`src/rtl/pc_sequencer.sv`:
```
// Program-counter sequencer: BOOT/RUN/HALT control with branch, stall and halt handling.
// Define RET_STACK_EN to add the 4-entry return-address stack used by call/ret.
module pc_sequencer (
    input  logic       clk,
    input  logic       rst,
    input  logic       stall,
    input  logic       br_taken,
    input  logic [9:0] br_target,
    input  logic       call,
    input  logic       ret,
    input  logic       halt,
    input  logic       resume,
    output logic [9:0] pc,
    output logic       pc_valid,
    output logic       halted,
    output logic       stack_err
);
    typedef enum logic [1:0] {BOOT, RUN, HALT} state_t;

    state_t     state_q, state_d;
    logic [9:0] pc_q, pc_d, pc_inc;
    logic       advance;

    assign pc_inc  = pc_q + 10'd1;
    assign advance = (state_q == RUN) && !halt && !stall;
    assign pc      = pc_q;

    always_ff @(posedge clk) begin
        if (rst) state_q <= BOOT;
        else     state_q <= state_d;
    end

    always_comb begin
        state_d = state_q;
        case (state_q)
            BOOT:    state_d = RUN;
            RUN:     if (halt) state_d = HALT;
            HALT:    if (resume) state_d = RUN;
            default: state_d = BOOT;
        endcase
    end

    always_comb begin
        pc_valid = (state_q == RUN);
        halted   = (state_q == HALT);
    end

`ifdef RET_STACK_EN
    logic [3:0][9:0] stk_q, stk_d;
    logic [2:0]      sp_q, sp_d;
    logic            err_q, err_d;

    always_comb begin
        pc_d  = pc_q;
        stk_d = stk_q;
        sp_d  = sp_q;
        err_d = err_q;
        if (advance) begin
            if (call && ret) begin
                pc_d  = pc_inc;
                err_d = 1'b1;
            end else if (ret) begin
                if (sp_q == 3'd0) begin
                    pc_d  = pc_inc;
                    err_d = 1'b1;
                end else begin
                    pc_d = stk_q[sp_q[1:0] - 2'd1];
                    sp_d = sp_q - 3'd1;
                end
            end else if (call) begin
                // A full stack still takes the jump; only the push is lost.
                pc_d = br_target;
                if (sp_q == 3'd4) begin
                    err_d = 1'b1;
                end else begin
                    stk_d[sp_q[1:0]] = pc_inc;
                    sp_d             = sp_q + 3'd1;
                end
            end else if (br_taken) begin
                pc_d = br_target;
            end else begin
                pc_d = pc_inc;
            end
        end
    end

    always_ff @(posedge clk) begin
        if (rst) begin
            pc_q  <= '0;
            stk_q <= '0;
            sp_q  <= '0;
            err_q <= 1'b0;
        end else begin
            pc_q  <= pc_d;
            stk_q <= stk_d;
            sp_q  <= sp_d;
            err_q <= err_d;
        end
    end

    assign stack_err = err_q;
`else
    // Without the stack, a lone call/ret is transparent; call+ret together just increments.
    always_comb begin
        pc_d = pc_q;
        if (advance) begin
            if (call && ret)   pc_d = pc_inc;
            else if (br_taken) pc_d = br_target;
            else               pc_d = pc_inc;
        end
    end

    always_ff @(posedge clk) begin
        if (rst) pc_q <= '0;
        else     pc_q <= pc_d;
    end

    assign stack_err = 1'b0;
`endif
endmodule

```
`config.mk`:
```
export PLATFORM = asap7
export DESIGN_NAME = pc_sequencer
export DESIGN_NICKNAME = d
export VERILOG_FILES = /design/src/rtl/pc_sequencer.sv
export SDC_FILE = /design/constraint.sdc
export NUM_CORES = 1
export LEC_CHECK = 0
export ABC_CLOCK_PERIOD_IN_PS = 430
export CAP_MARGIN = 20
export CORE_ASPECT_RATIO = 1.4
export CORE_MARGIN = 1.2
export CORE_UTILIZATION = 45
export CORNER = TC
export CTS_CLUSTER_SIZE = 16
export DETAILED_ROUTE_END_ITERATION = 12
export DONT_BUFFER_PORTS = 1
export PLACE_DENSITY = 0.61
export SYNTH_ARGS = -nofsm -noshare
export SYNTH_HDL_FRONTEND = slang
export SYNTH_SLANG_ARGS = --single-unit
```
`constraint.sdc`:
```
# times in ps, capacitances in fF
create_clock -name clk -period 430 [get_ports clk]
set_input_delay 86 -clock clk [delete_from_list [all_inputs] [get_ports clk]]
set_output_delay 86 -clock clk [all_outputs]
set_load 0.5 [all_outputs]
```
`asap7_excerpts/config.mk`:
```
# Some lines of asap7/config.mk
# The design's config.mk overrides what is set with ?=.
export DONT_USE_CELLS          = *x1p*_ASAP7* *xp*_ASAP7*
export DONT_USE_CELLS          += SDF* ICG*
export PLACE_DENSITY ?= 0.60
export MIN_ROUTING_LAYER       ?= M2
export MIN_CLK_ROUTING_LAYER   ?= M4
export MAX_ROUTING_LAYER       ?= M7
```
`asap7_excerpts/tech.lef`:
```
# Some lines of asap7/lef/asap7_tech_1x_201209.lef
LAYER M2
  TYPE ROUTING ;
  DIRECTION HORIZONTAL ;
  WIDTH 0.018 ;
  PITCH 0.045 0.036 ;
END M2
LAYER M3
  TYPE ROUTING ;
  DIRECTION VERTICAL ;
  PITCH 0.036 ;
  WIDTH 0.018 ;
END M3
LAYER M4
  TYPE ROUTING ;
  DIRECTION HORIZONTAL ;
  PITCH 0.048 ;
  WIDTH 0.024 ;
END M4
LAYER M5
  TYPE ROUTING ;
  DIRECTION VERTICAL ;
  PITCH 0.048 ;
  WIDTH 0.024 ;
END M5
LAYER M6
  TYPE ROUTING ;
  DIRECTION HORIZONTAL ;
  PITCH 0.064 ;
  WIDTH 0.032 ;
END M6
LAYER M7
  TYPE ROUTING ;
  DIRECTION VERTICAL ;
  PITCH 0.064 ;
  WIDTH 0.032 ;
  TYPE ROUTING ;
  DIRECTION VERTICAL ;
END M7
# Some lines of asap7/lef/asap7sc7p5t_28_R_1x_220121a.lef
SITE asap7sc7p5t
  CLASS CORE ;
  SIZE 0.054 BY 0.270 ;
END asap7sc7p5t
```
`asap7_excerpts/setRC.tcl`:
```
# Some lines of asap7/setRC.tcl
# kohm/um and fF/um, for estimates until the routed wires are extracted.
set_layer_rc -layer M2 -resistance 4.62311E-02 -capacitance 1.84542E-01
set_layer_rc -layer M3 -resistance 3.63251E-02 -capacitance 1.53955E-01
set_layer_rc -layer M4 -resistance 2.03083E-02 -capacitance 1.89434E-01
set_layer_rc -layer M5 -resistance 1.93005E-02 -capacitance 1.71593E-01
set_layer_rc -layer M6 -resistance 1.18619E-02 -capacitance 1.76146E-01
set_layer_rc -layer M7 -resistance 1.25311E-02 -capacitance 1.47030E-01
set_wire_rc -signal -resistance 3.23151E-02 -capacitance 1.73323E-01
set_wire_rc -clock -resistance 5.13971E-02 -capacitance 1.44549E-01
```
`asap7_excerpts/cells.lib`:
```
/* Excerpt of the cell library that the flow read, with its values unchanged. Cells: for some kinds
   of gate, the type with the most total area after synthesis of run 1. Some cells of the worst
   setup path after layout of run 1 are included. Delay tables are given for some arcs of that path.
   Of an arc's conditions, only those that set its delay on the path are kept. All files have the
   units and conditions of the first. Other cells, attributes and tables are omitted. */
/* asap7/lib/NLDM/asap7sc7p5t_AO_RVT_TT_nldm_211120.lib.gz */
library (asap7sc7p5t_AO_RVT_TT_nldm_211120) {
  delay_model : table_lookup;
  capacitive_load_unit (1,ff);
  leakage_power_unit : "1pW";
  time_unit : "1ps";
  voltage_unit : "1V";
  input_threshold_pct_fall : 50;
  input_threshold_pct_rise : 50;
  nom_temperature : 25;
  nom_voltage : 0.7;
  output_threshold_pct_fall : 50;
  output_threshold_pct_rise : 50;
  slew_lower_threshold_pct_fall : 10;
  slew_lower_threshold_pct_rise : 10;
  slew_upper_threshold_pct_fall : 90;
  slew_upper_threshold_pct_rise : 90;
  operating_conditions (PVT_0P7V_25C) {
    process : 1;
    temperature : 25;
    voltage : 0.7;
  }
  cell (AO21x1_ASAP7_75t_R) {
    area : 0.08748;
    leakage_power () {
      value : 121.333;
    }
    pin (Y) {
      direction : output;
      function : "(A1 * A2) + (B)";
    }
    pin (A1) {
      direction : input;
      capacitance : 0.556025;
    }
    pin (A2) {
      direction : input;
      capacitance : 0.57002;
    }
    pin (B) {
      direction : input;
      capacitance : 0.570737;
    }
  }
}
/* asap7/lib/NLDM/asap7sc7p5t_OA_RVT_TT_nldm_211120.lib.gz */
library (asap7sc7p5t_OA_RVT_TT_nldm_211120) {
  lu_table_template (delay_template_7x7_x1) {
    variable_1 : input_net_transition;
    variable_2 : total_output_net_capacitance;
  }
  cell (OA211x2_ASAP7_75t_R) {
    area : 0.11664;
    pin (Y) {
      direction : output;
      function : "(A1 * B * C) + (A2 * B * C)";
      timing () {
        related_pin : "B";
        timing_sense : positive_unate;
        timing_type : combinational;
        when : "(A1 * A2 * C)";
        cell_fall (delay_template_7x7_x1) {
          index_1 ("5, 10, 20, 40, 80, 160, 320");
          index_2 ("1.44, 2.88, 5.76, 11.52, 23.04, 46.08, 92.16");
          values ( \
            "35.09, 39.0991, 45.5272, 56.2338, 75.6081, 113.393, 188.486", \
            "36.8354, 40.8781, 47.2683, 57.9714, 77.4708, 115.231, 190.341", \
            "40.1358, 44.159, 50.5925, 61.3056, 80.8182, 118.601, 193.693", \
            "47.7278, 51.6978, 58.1822, 68.9126, 88.4301, 126.244, 201.343", \
            "61.6576, 65.7377, 72.195, 82.9658, 102.491, 140.269, 215.308", \
            "82.877, 87.5061, 94.5731, 105.796, 125.486, 163.275, 238.28", \
            "113.474, 118.779, 126.622, 138.773, 158.961, 196.839, 271.905" \
          );
        }
      }
    }
    pin (A1) {
      direction : input;
      capacitance : 0.488092;
    }
    pin (A2) {
      direction : input;
      capacitance : 0.516908;
    }
    pin (B) {
      direction : input;
      capacitance : 0.393812;
    }
    pin (C) {
      direction : input;
      capacitance : 0.404454;
    }
  }
  cell (OA21x2_ASAP7_75t_R) {
    area : 0.10206;
    leakage_power () {
      value : 177.822;
    }
    pin (Y) {
      direction : output;
      function : "(A1 * B) + (A2 * B)";
    }
    pin (A1) {
      direction : input;
      capacitance : 0.554684;
    }
    pin (A2) {
      direction : input;
      capacitance : 0.584891;
    }
    pin (B) {
      direction : input;
      capacitance : 0.572654;
    }
  }
}
/* asap7/lib/NLDM/asap7sc7p5t_SEQ_RVT_TT_nldm_220123.lib */
library (asap7sc7p5t_SEQ_RVT_TT_nldm_220123) {
  cell (DFFHQNx1_ASAP7_75t_R) {
    area : 0.2916;
    leakage_power () {
      value : 229.737;
    }
    pin (QN) {
      direction : output;
      function : "IQN";
    }
    pin (CLK) {
      direction : input;
      capacitance : 0.474736;
    }
    pin (D) {
      direction : input;
      capacitance : 0.558822;
    }
    ff (IQN,IQNN) {
      clocked_on : "CLK";
      next_state : "!D";
    }
  }
}
/* asap7/lib/NLDM/asap7sc7p5t_SIMPLE_RVT_TT_nldm_211120.lib.gz */
library (asap7sc7p5t_SIMPLE_RVT_TT_nldm_211120) {
  lu_table_template (delay_template_7x7_x1) {
    variable_1 : input_net_transition;
    variable_2 : total_output_net_capacitance;
  }
  cell (OR3x1_ASAP7_75t_R) {
    area : 0.08748;
    pin (Y) {
      direction : output;
      function : "(A) + (B) + (C)";
      timing () {
        related_pin : "C";
        timing_sense : positive_unate;
        timing_type : combinational;
        cell_fall (delay_template_7x7_x1) {
          index_1 ("5, 10, 20, 40, 80, 160, 320");
          index_2 ("0.72, 1.44, 2.88, 5.76, 11.52, 23.04, 46.08");
          values ( \
            "27.9606, 31.5357, 37.4773, 47.77, 66.8839, 104.335, 178.991", \
            "29.074, 32.6708, 38.621, 48.8835, 68.0187, 105.477, 180.134", \
            "31.1625, 34.7543, 40.6799, 50.9759, 70.111, 107.56, 182.219", \
            "34.8504, 38.4776, 44.4442, 54.7112, 73.8859, 111.315, 185.969", \
            "40.131, 43.9123, 50.0861, 60.5315, 79.814, 117.305, 191.944", \
            "47.9471, 51.9898, 58.5046, 69.3361, 88.8213, 126.511, 201.259", \
            "60.1479, 64.6324, 71.6151, 82.9485, 102.859, 140.383, 215.225" \
          );
        }
      }
    }
    pin (A) {
      direction : input;
      capacitance : 0.591509;
    }
    pin (B) {
      direction : input;
      capacitance : 0.553062;
    }
    pin (C) {
      direction : input;
      capacitance : 0.553348;
    }
  }
}
```
Cells and area after synthesis of run 1, for the excerpt's cell types
Cells by type: DFFHQNx1 (number 12, area 3.499 um2); AO21x1 (number 17, area 1.487 um2); OA21x2 (number 9, area 0.919 um2); OR3x1 (number 8, area 0.700 um2); OA211x2 (number 1, area 0.117 um2); other types (15) (number 60, area 4.957 um2); all cells (number 107, area 11.679 um2).

Slew, load and delay along the final worst setup path of run 1
Loads are pin plus wire capacitance. Wire resistance can move a delay away from a plain table lookup.

Kind: register to register. Clock arrival at the launching flip-flop: 39.9 ps.

Arc by arc: DFFHQNx1 (timing arc CLK -> QN, edge in and out rise -> fall, wire delay to the input 0.0 ps, slew at the input 21.7 ps, fanout 7, load 4.91 fF, cell delay 72.9 ps); OR4x1 (timing arc A -> Y, edge in and out fall -> fall, wire delay to the input 0.4 ps, slew at the input 50.4 ps, fanout 6, load 4.36 fF, cell delay 59.0 ps); OR5x1 (timing arc E -> Y, edge in and out fall -> fall, wire delay to the input 0.6 ps, slew at the input 40.9 ps, fanout 3, load 2.02 fF, cell delay 59.2 ps); OR3x1 (timing arc C -> Y, edge in and out fall -> fall, wire delay to the input 0.1 ps, slew at the input 26.3 ps, fanout 2, load 1.79 fF, cell delay 37.3 ps); AO221x1 (timing arc B1 -> Y, edge in and out fall -> fall, wire delay to the input 0.2 ps, slew at the input 21.2 ps, fanout 1, load 0.46 fF, cell delay 29.8 ps); OA211x2 (timing arc B -> Y, edge in and out fall -> fall, wire delay to the input 0.0 ps, slew at the input 10.3 ps, fanout 1, load 0.64 fF, cell delay 34.7 ps).

Data arrival time: 334.3 ps. Required time: 466.9 ps. Setup slack: 132.6 ps.

==> results.tsv, run 1 <==
metric	value	unit
outcome	completed	
syn_nets	125	
clkTransAtPathRegs	23	ps
critPathLaunchType	flop	
htree_levels	1	
grt_overflow	0	
dieHeight	8.43	µm
num_antenna_cells	0	
drt-m2-wl	82	µm
post-dp-hpwl	191	µm
grt_max_degree	21	
numCtsBuffers	3	
hold_class	primary input to flop	
first_pass_iters	2	
tightestPinTransition	102	ps
die_x	6.71	µm
yosysUniqueCellTypes	20	
drc	0	
finClkSkew	1.62	ps
syn-cell-area	11.7	µm²
areaGrowthSynthToFinish	10.5	%
cts_resized	0	
drive_above_1_share	0.189	
ir_worst_vdd	1820	µV
max_freq	3360	MHz
numClockSinks	12	
ys_ff_latch	12	
drtIter0Drc	5	
ys_seq_area_frac	0.300	
rows	21	
dpl-instance-area	12.5	µm²
insertion_delay	40	ps
cts_root_buffer	BUFx2	
worst_ep_required_time	467	ps
synth_common_cells	INVx1, AO21x1, DFFHQNx1, NAND2x1, OA21x2	
postCtsSetupRepairBufs	0	
holdBufCountCts	0	
tns	0	ps
grtUsageTotal	0.0545	
syn-instance-count	107	
crit_type	flop to flop	
async_flop_share	0	
setup-violations-final	0	
synth_area_leaders	DFFHQNx1, AO21x1, AOI21x1, OA21x2, NAND2x1	
portBuffers	0	
avgSynthCellArea	0.109	µm²
wl_per_cell	1.61	µm
coreArea	23.9	µm²
powerDensity	4920	nW/µm²
grt_first_pass_wirelength	377	µm
nets	126	
tritoncts	built	
initial_core_util	0.489	
synth_top_area_frac	0.300	
synth_flop_cell	DFFHQNx1	
ant_nets	0	
fin_crit	297	ps
p_leak	10.3	nW
grt_pass1_vias	902	
routed_wl	239	µm
max_cap_viol_count	0	
hold_viol	0	
via_per_inst	6.12	
worstSetupEndpointType	flop	
yosys_warnings	1	
cp.arrival	334	ps
die_area	56.5	µm²
finalMaxSlewViolations	0	
ioPinCount	31	
worst-path-max-fanout	7	
clock_path_buffers	2	
max_slew_margin	0.680	
finalCritPeriodShare	0.692	
wl_m3	109	µm
wl_m4	33	µm
gp_congestion	0.480	
yosysTopAreaCell	DFFHQNx1	
yosysMostFrequentCell	INVx1	
vias	906	
fin_area	12.9	µm²
rsz0062_at_grt	no	
## per-stage QoR
stage	power, mW	utilization	worst slack (ps)	hold slack (ps)	instances
detailed placement	0.0466	0.525	137	66.4	144
global route	0.0656	0.540	123	32.3	148
floorplan	0.0466	-	151	62.7	107
global placement	0.0465	0.525	143	67.3	144
CTS	0.0634	0.534	132	34.2	147
finish	0.0634	0.540	133	34.8	148
## metal layers
layer  GRT usage  part of all wire
M2         0.104              0.34
M3         0.104              0.46
M4        0.0347              0.14
M5        0.0262             0.054
M6             0                 0
M7             0                 0
## power by group
group	internal (mW)	switching, mW	total, mW
clock	0.00723	0.0106	0.0179
combinational	0.00457	0.00555	0.0101
sequential	0.0342	0.00121	0.0355
total	0.0460	0.0174	0.0634
## critical path, stage by stage, from the launching register on
cell      delay [ps]
DFFHQNx1          73
OR4x1             59
OR5x1             59
OR3x1             37
AO221x1           30
OA211x2           35
## worst paths after layout
path / slack (ps) / from / cells after the start / endpoint
worst min-delay path: 35 / rst / 1 / pc[6]$_SDFFE_PP0P_
worst max register to register: 133 / pc[0]$_SDFFE_PP0P_ / 5 / pc[9]$_SDFFE_PP0P_
worst min register to register: 66 / pc[3]$_SDFFE_PP0P_ / 1 / pc[3]$_SDFFE_PP0P_
worst max-delay path: 133 / pc[0]$_SDFFE_PP0P_ / 5 / pc[9]$_SDFFE_PP0P_
## layout make-up
| class | instances | area (µm²) |
|---|---|---|
| fill | 150 | 11.0 |
| multi-input combinational | 71 | 6.98 |
| sequential | 12 | 3.50 |
| tap | 42 | 1.22 |
| inverter | 18 | 0.787 |
| clock buffer | 3 | 0.219 |
| timing repair buffer | 1 | 0.146 |
| tie | 1 | 0.0437 |
## logic make-up after synthesis
kind of cell,share of synthesized area
AOI/OAI and AO/OA,0.348
buffers and inverters,0.0986
DFF,0.300
other,0.00375
and+or+nand+nor,0.250
## cells in the final DEF, fill, tap and decap left out, types with 3 or more instances in the layout
master,count
INVx1,18
AO21x1,17
DFFHQNx1,12
NAND2x1,10
OA21x2,9
AOI21x1,8
OR3x1,8
AND2x2,5
OR4x1,5
BUFx2,3
## state kept, by name, indices dropped and copies added, names as in the netlist
register	flops
state_q	2
pc	10
Power figures use the tool's default switching activity.
==> run 2, diff against run 1 <==
--- a/config.mk
+++ b/config.mk
@@ -5,7 +5,7 @@
 export SDC_FILE = /design/constraint.sdc
 export NUM_CORES = 1
 export LEC_CHECK = 0
-export ABC_CLOCK_PERIOD_IN_PS = 430
+export ABC_CLOCK_PERIOD_IN_PS = 245
 export CAP_MARGIN = 20
 export CORE_ASPECT_RATIO = 1.4
 export CORE_MARGIN = 1.2
@@ -14,7 +14,7 @@
 export CTS_CLUSTER_SIZE = 16
 export DETAILED_ROUTE_END_ITERATION = 12
 export DONT_BUFFER_PORTS = 1
-export PLACE_DENSITY = 0.61
+export PLACE_DENSITY = 0.63
 export SYNTH_ARGS = -nofsm -noshare
 export SYNTH_HDL_FRONTEND = slang
 export SYNTH_SLANG_ARGS = --single-unit
==> constraint.sdc (replaced) <==
# times in ps, capacitances in fF
create_clock -name clk -period 245 [get_ports clk]
set_input_delay 49 -clock clk [delete_from_list [all_inputs] [get_ports clk]]
set_output_delay 49 -clock clk [all_outputs]
set_load 0.5 [all_outputs]
==> results.tsv, run 2 (synthesis results as in run 1) <==
metric	value	unit
portBuffers	0	
grt_overflow	0	
cts_resized	0	
setup-violations-final	3	
ant_nets	0	
fin_crit	254	ps
instances_no_fill	161	
routed_wl	263	µm
cp_slowest_cell	DFFHQNx1	
first_pass_iters	2	
powerDensity	8810	nW/µm²
initial_core_util	0.489	
clock_path_buffers	2	
fillers	144	
worst-path-max-fanout	2	
gp_congestion	0.482	
wl_m3	120	µm
drive_above_1_share	0.277	
numCtsBuffers	3	
worstSetupEndpointType	flop	
finalWorstSetupSlack	-9.46	ps
worst_ep_required_time	286	ps
cts_root_buffer	BUFx2	
cp.arrival	295	ps
max_freq	3930	MHz
hold_class	primary input to flop	
max_cap_viol_count	0	
worst_path_largest_cell_delay	56	ps
grt_first_pass_wirelength	406	µm
holdWs	13.9	ps
via_per_inst	5.99	
drtIter0Drc	20	
rsz0062_at_grt	yes	
grtUsageTotal	0.0590	
finClkSkew	2.80	ps
hold_viol	0	
insertion_delay	42	ps
grt_pass1_vias	942	
path_cells	OR4x1 -> OR5x1 -> OR3x1 -> AO221x1 -> OA211x2	
violations	negative setup slack	
tritoncts	built	
placed_cells	154	
rows	21	
finalCritPeriodShare	1.04	
finalMaxSlewViolations	0	
critPathLaunchType	flop	
die_area	56.5	µm²
post-dp-hpwl	200	µm
drt-m2-wl	88	µm
ioPinCount	31	
largest_register_ffs	10	
vias	965	
p_leak	12.5	nW
clkTransAtPathRegs	25	ps
drc	0	
num_antenna_cells	0	
path_buf_inv	0	
nets	138	
outcome	finished, violations left	
htree_levels	1	
numClockSinks	12	
layout_common_cells	INVx1, AO21x1, DFFHQNx1	
coreArea	23.9	µm²
wl_per_cell	1.63	µm
dieHeight	8.43	µm
wl_m4	38	µm
die_x	6.71	µm
grt_max_degree	21	
crit_type	flop to flop	
ir_worst_vdd	3380	µV
final_common_cell	INVx1	
path_delay_family	simple AND/OR/NAND/NOR gates	
areaGrowthSynthToFinish	20.2	%
max_slew_margin	0.804	
tightestPinTransition	62.7	ps
==> run 2: changes by cell type in the layout (fill, tap and decap cells not counted) <==
cell | previous run | this run
BUFx3 | 0 | 10
BUFx2 | 3 | 5
BUFx4f | 0 | 1
==> run 2: layout make-up <==
| cell class | instances | area [µm²] | share of cell area |
|---|---|---|---|
| Tie cell | 1 | 0.0437 | 0.00312 |
| Tap cell | 42 | 1.22 | 0.0872 |
| Inverter | 18 | 0.787 | 0.0561 |
| Clock buffer | 4 | 0.335 | 0.0239 |
| Multi-Input combinational cell | 71 | 6.98 | 0.497 |
| Sequential cell | 12 | 3.50 | 0.249 |
| Timing Repair Buffer | 13 | 1.17 | 0.0831 |
==> run 2: worst paths after layout <==
path                       from                      end  slack, ps  cells after the start
max reg2reg  pc[3]$_SDFFE_PP0P_       pc[9]$_SDFFE_PP0P_         -9                      5
max          pc[3]$_SDFFE_PP0P_       pc[9]$_SDFFE_PP0P_         -9                      5
min reg2reg  pc[5]$_SDFFE_PP0P_       pc[5]$_SDFFE_PP0P_         75                      2
min                      resume  state_q[1]$_SDFFE_PP0P_         14                      2
==> run 2: where the power goes <==
group / switching (mW) / internal [mW]
clock: 0.0208 / 0.0200
sequential: 0.00169 / 0.0600
combinational: 0.0115 / 0.00966
==> run 2: what timing repair did <==
item / in CTS / in global routing
endpoints found under the setup margin: 3 / 4
cloned: 0 / 0
pin swaps: 3 / 1
setup buffers: 1 / 0
hold buffers: 1 / 1
endpoints found under the hold margin: 6 / 1
==> run 2: per-stage QoR <==
stage                     power (mW)   util  setup TNS, ps  area (µm²)  worst slack (ps)
after global placement        0.0837  0.564          -2.84        13.5             -1.76
final                          0.124  0.588          -16.7        14.0             -9.46
after detailed placement      0.0840  0.564          -14.1        13.5             -6.30
after global routing           0.127  0.588          -38.3        14.0             -15.1
after floorplan               0.0818      -          -57.6        11.7             -34.2
after CTS                      0.124  0.585          -16.7        14.0             -9.41
==> run 2: layer usage <==
| metal | track usage | vias up | share of wire |
|---|---|---|---|
| M7 | 0 | - | 0 |
| M6 | 0 | 0 | 0 |
| M5 | 0.0293 | 0 | 0.061 |
| M4 | 0.0416 | 16 | 0.14 |
| M3 | 0.114 | 58 | 0.46 |
| M2 | 0.107 | 503 | 0.33 |
| M1 | - | 388 | - |
==> run 3, diff against run 2 <==
--- a/config.mk
+++ b/config.mk
@@ -14,6 +14,7 @@
 export CTS_CLUSTER_SIZE = 16
 export DETAILED_ROUTE_END_ITERATION = 12
 export DONT_BUFFER_PORTS = 1
+export MAX_ROUTING_LAYER = M5
 export PLACE_DENSITY = 0.63
 export SYNTH_ARGS = -nofsm -noshare
 export SYNTH_HDL_FRONTEND = slang
==> results.tsv, run 3 (synthesis results as in run 1) <==
metric	value	unit
outcome	finished, violations left	
violations	negative setup slack	
grt_pass1_vias	930	
clkTransAtPathRegs	25	ps
grtUsageTotal	0.0772	
grt_max_degree	21	
finalMaxSlewViolations	0	
coreArea	23.9	µm²
rsz0062_at_grt	yes	
portBuffers	0	
wl_per_cell	1.63	µm
largest_register_ffs	10	
vias	960	
routed_wl	262	µm
drtIter0Drc	16	
drt-m2-wl	94	µm
worst_path_largest_cell_delay	56	ps
max_cap_viol_count	0	
dp_slack	-6.32	ps
fin_crit	254	ps
layout_common_cells	INVx1, AO21x1, DFFHQNx1	
path_cells	OR4x1 -> OR5x1 -> OR3x1 -> AO221x1 -> OA211x2	
post-dp-hpwl	200	µm
htree_levels	1	
fin_area	14.0	µm²
via_per_inst	5.96	
die_x	6.71	µm
num_antenna_cells	0	
gp_congestion	0.528	
drive_above_1_share	0.277	
dr.max_layer_used	M5	
hold_start	resume	
dieHeight	8.43	µm
areaGrowthSynthToFinish	20.2	%
powerDensity	8800	nW/µm²
worst_ep_required_time	286	ps
critPathLaunchType	flop	
tritoncts	built	
crit_type	flop to flop	
cp.arrival	295	ps
finalWorstSetupSlack	-9.45	ps
ff2ff_setup_slack	-9	ps
holdWs	14.0	ps
first_pass_iters	2	
r2r_start	pc[3]$_SDFFE_PP0P_	
cts_root_buffer	BUFx2	
nets	138	
tns	-17.6	ps
hold_viol	0	
wl_m4	35	µm
die_area	56.5	µm²
worst-path-max-fanout	2	
p_leak	12.5	nW
numCtsBuffers	3	
rows	21	
final_common_cell	INVx1	
numClockSinks	12	
grt_overflow	0	
r2r-end	pc[9]$_SDFFE_PP0P_	
ant_nets	0	
hold_path_depth	2	
hold_end	state_q[1]$_SDFFE_PP0P_	
cp_slowest_cell	DFFHQNx1	
max_freq	3930	MHz
tightestPinTransition	63.7	ps
worst_r2r_path_depth	5	
dpl-instance-area	13.5	µm²
hold_class	primary input to flop	
clock_path_buffers	2	
finalCritPeriodShare	1.04	
max_slew_margin	0.801	
wl_m3	116	µm
cts_resized	0	
ioPinCount	31	
finClkSkew	2.88	ps
worstSetupEndpointType	flop	
drc	0	
ir_worst_vdd	3380	µV
grt_first_pass_wirelength	409	µm
insertion_delay	42	ps
setup-violations-final	3	
initial_core_util	0.489	
fin_util	0.588	
run 3: cell counts in the layout (fill, tap and decap cells not counted):
Identical to the previous run, type by type.
run 3: cell type report:
type / instances / area (µm²)
clock buffers: 4 / 0.335
fillers: 144 / 9.84
inverters: 18 / 0.787
multi-input cells: 71 / 6.98
flip-flops and latches: 12 / 3.50
well taps: 42 / 1.22
tie cells: 1 / 0.0437
repair buffers: 13 / 1.17
run 3: per-stage QoR:
stage | power [mW] | cells
6_report | 0.124 | 161
4_1_cts | 0.124 | 160
3_3_place_gp | 0.0837 | 154
5_1_grt | 0.127 | 161
2_1_floorplan | 0.0818 | 107
3_5_place_dp | 0.0840 | 154
run 3: worst max path at each step:
| stage | from | cells after the start | endpoint | slack [ps] |
|---|---|---|---|---|
| 4_1_cts | pc[3]$_SDFFE_PP0P_ | 5 | pc[9]$_SDFFE_PP0P_ | -9 |
| 6_report | pc[3]$_SDFFE_PP0P_ | 5 | pc[9]$_SDFFE_PP0P_ | -9 |
| 2_1_floorplan | pc[0]$_SDFFE_PP0P_ | 5 | pc[9]$_SDFFE_PP0P_ | -34 |
| 3_5_place_dp | pc[2]$_SDFFE_PP0P_ | 6 | pc[8]$_SDFFE_PP0P_ | -6 |
| 3_3_place_gp | pc[3]$_SDFFE_PP0P_ | 6 | pc[8]$_SDFFE_PP0P_ | -2 |
| 5_1_grt | pc[3]$_SDFFE_PP0P_ | 5 | pc[9]$_SDFFE_PP0P_ | -15 |
run 3: worst max-delay path: cells and delay by family, from the launching register on:
family             cells  cell delay (ps)
DFF                    1               56
AOI/OAI and AO/OA      2               64
and+or+nand+nor        3              132
run 3: repair_timing:
| action | 4_1_cts | 5_1_grt |
|---|---|---|
| setup buffers | 1 | 0 |
| pin swaps | 3 | 1 |
| gates cloned | 0 | 0 |
| hold buffers | 1 | 1 |
| setup endpoints to repair | 3 | 4 |
| hold endpoints to repair | 6 | 1 |
run 3: power breakdown:
part / total [mW] / switching [mW] / internal (mW)
Sequential: 0.0617 / 0.00169 / 0.0600
Clock: 0.0407 / 0.0207 / 0.0200
Combinational: 0.0212 / 0.0116 / 0.00966
run 3: metal layers:
| layer | global-route usage | vias to the layer above |
|---|---|---|
| M1 | - | 388 |
| M2 | 0.113 | 491 |
| M3 | 0.115 | 65 |
| M4 | 0.0355 | 16 |
| M5 | 0.0277 | 0 |
| M6 | - | 0 |
| M7 | - | - |
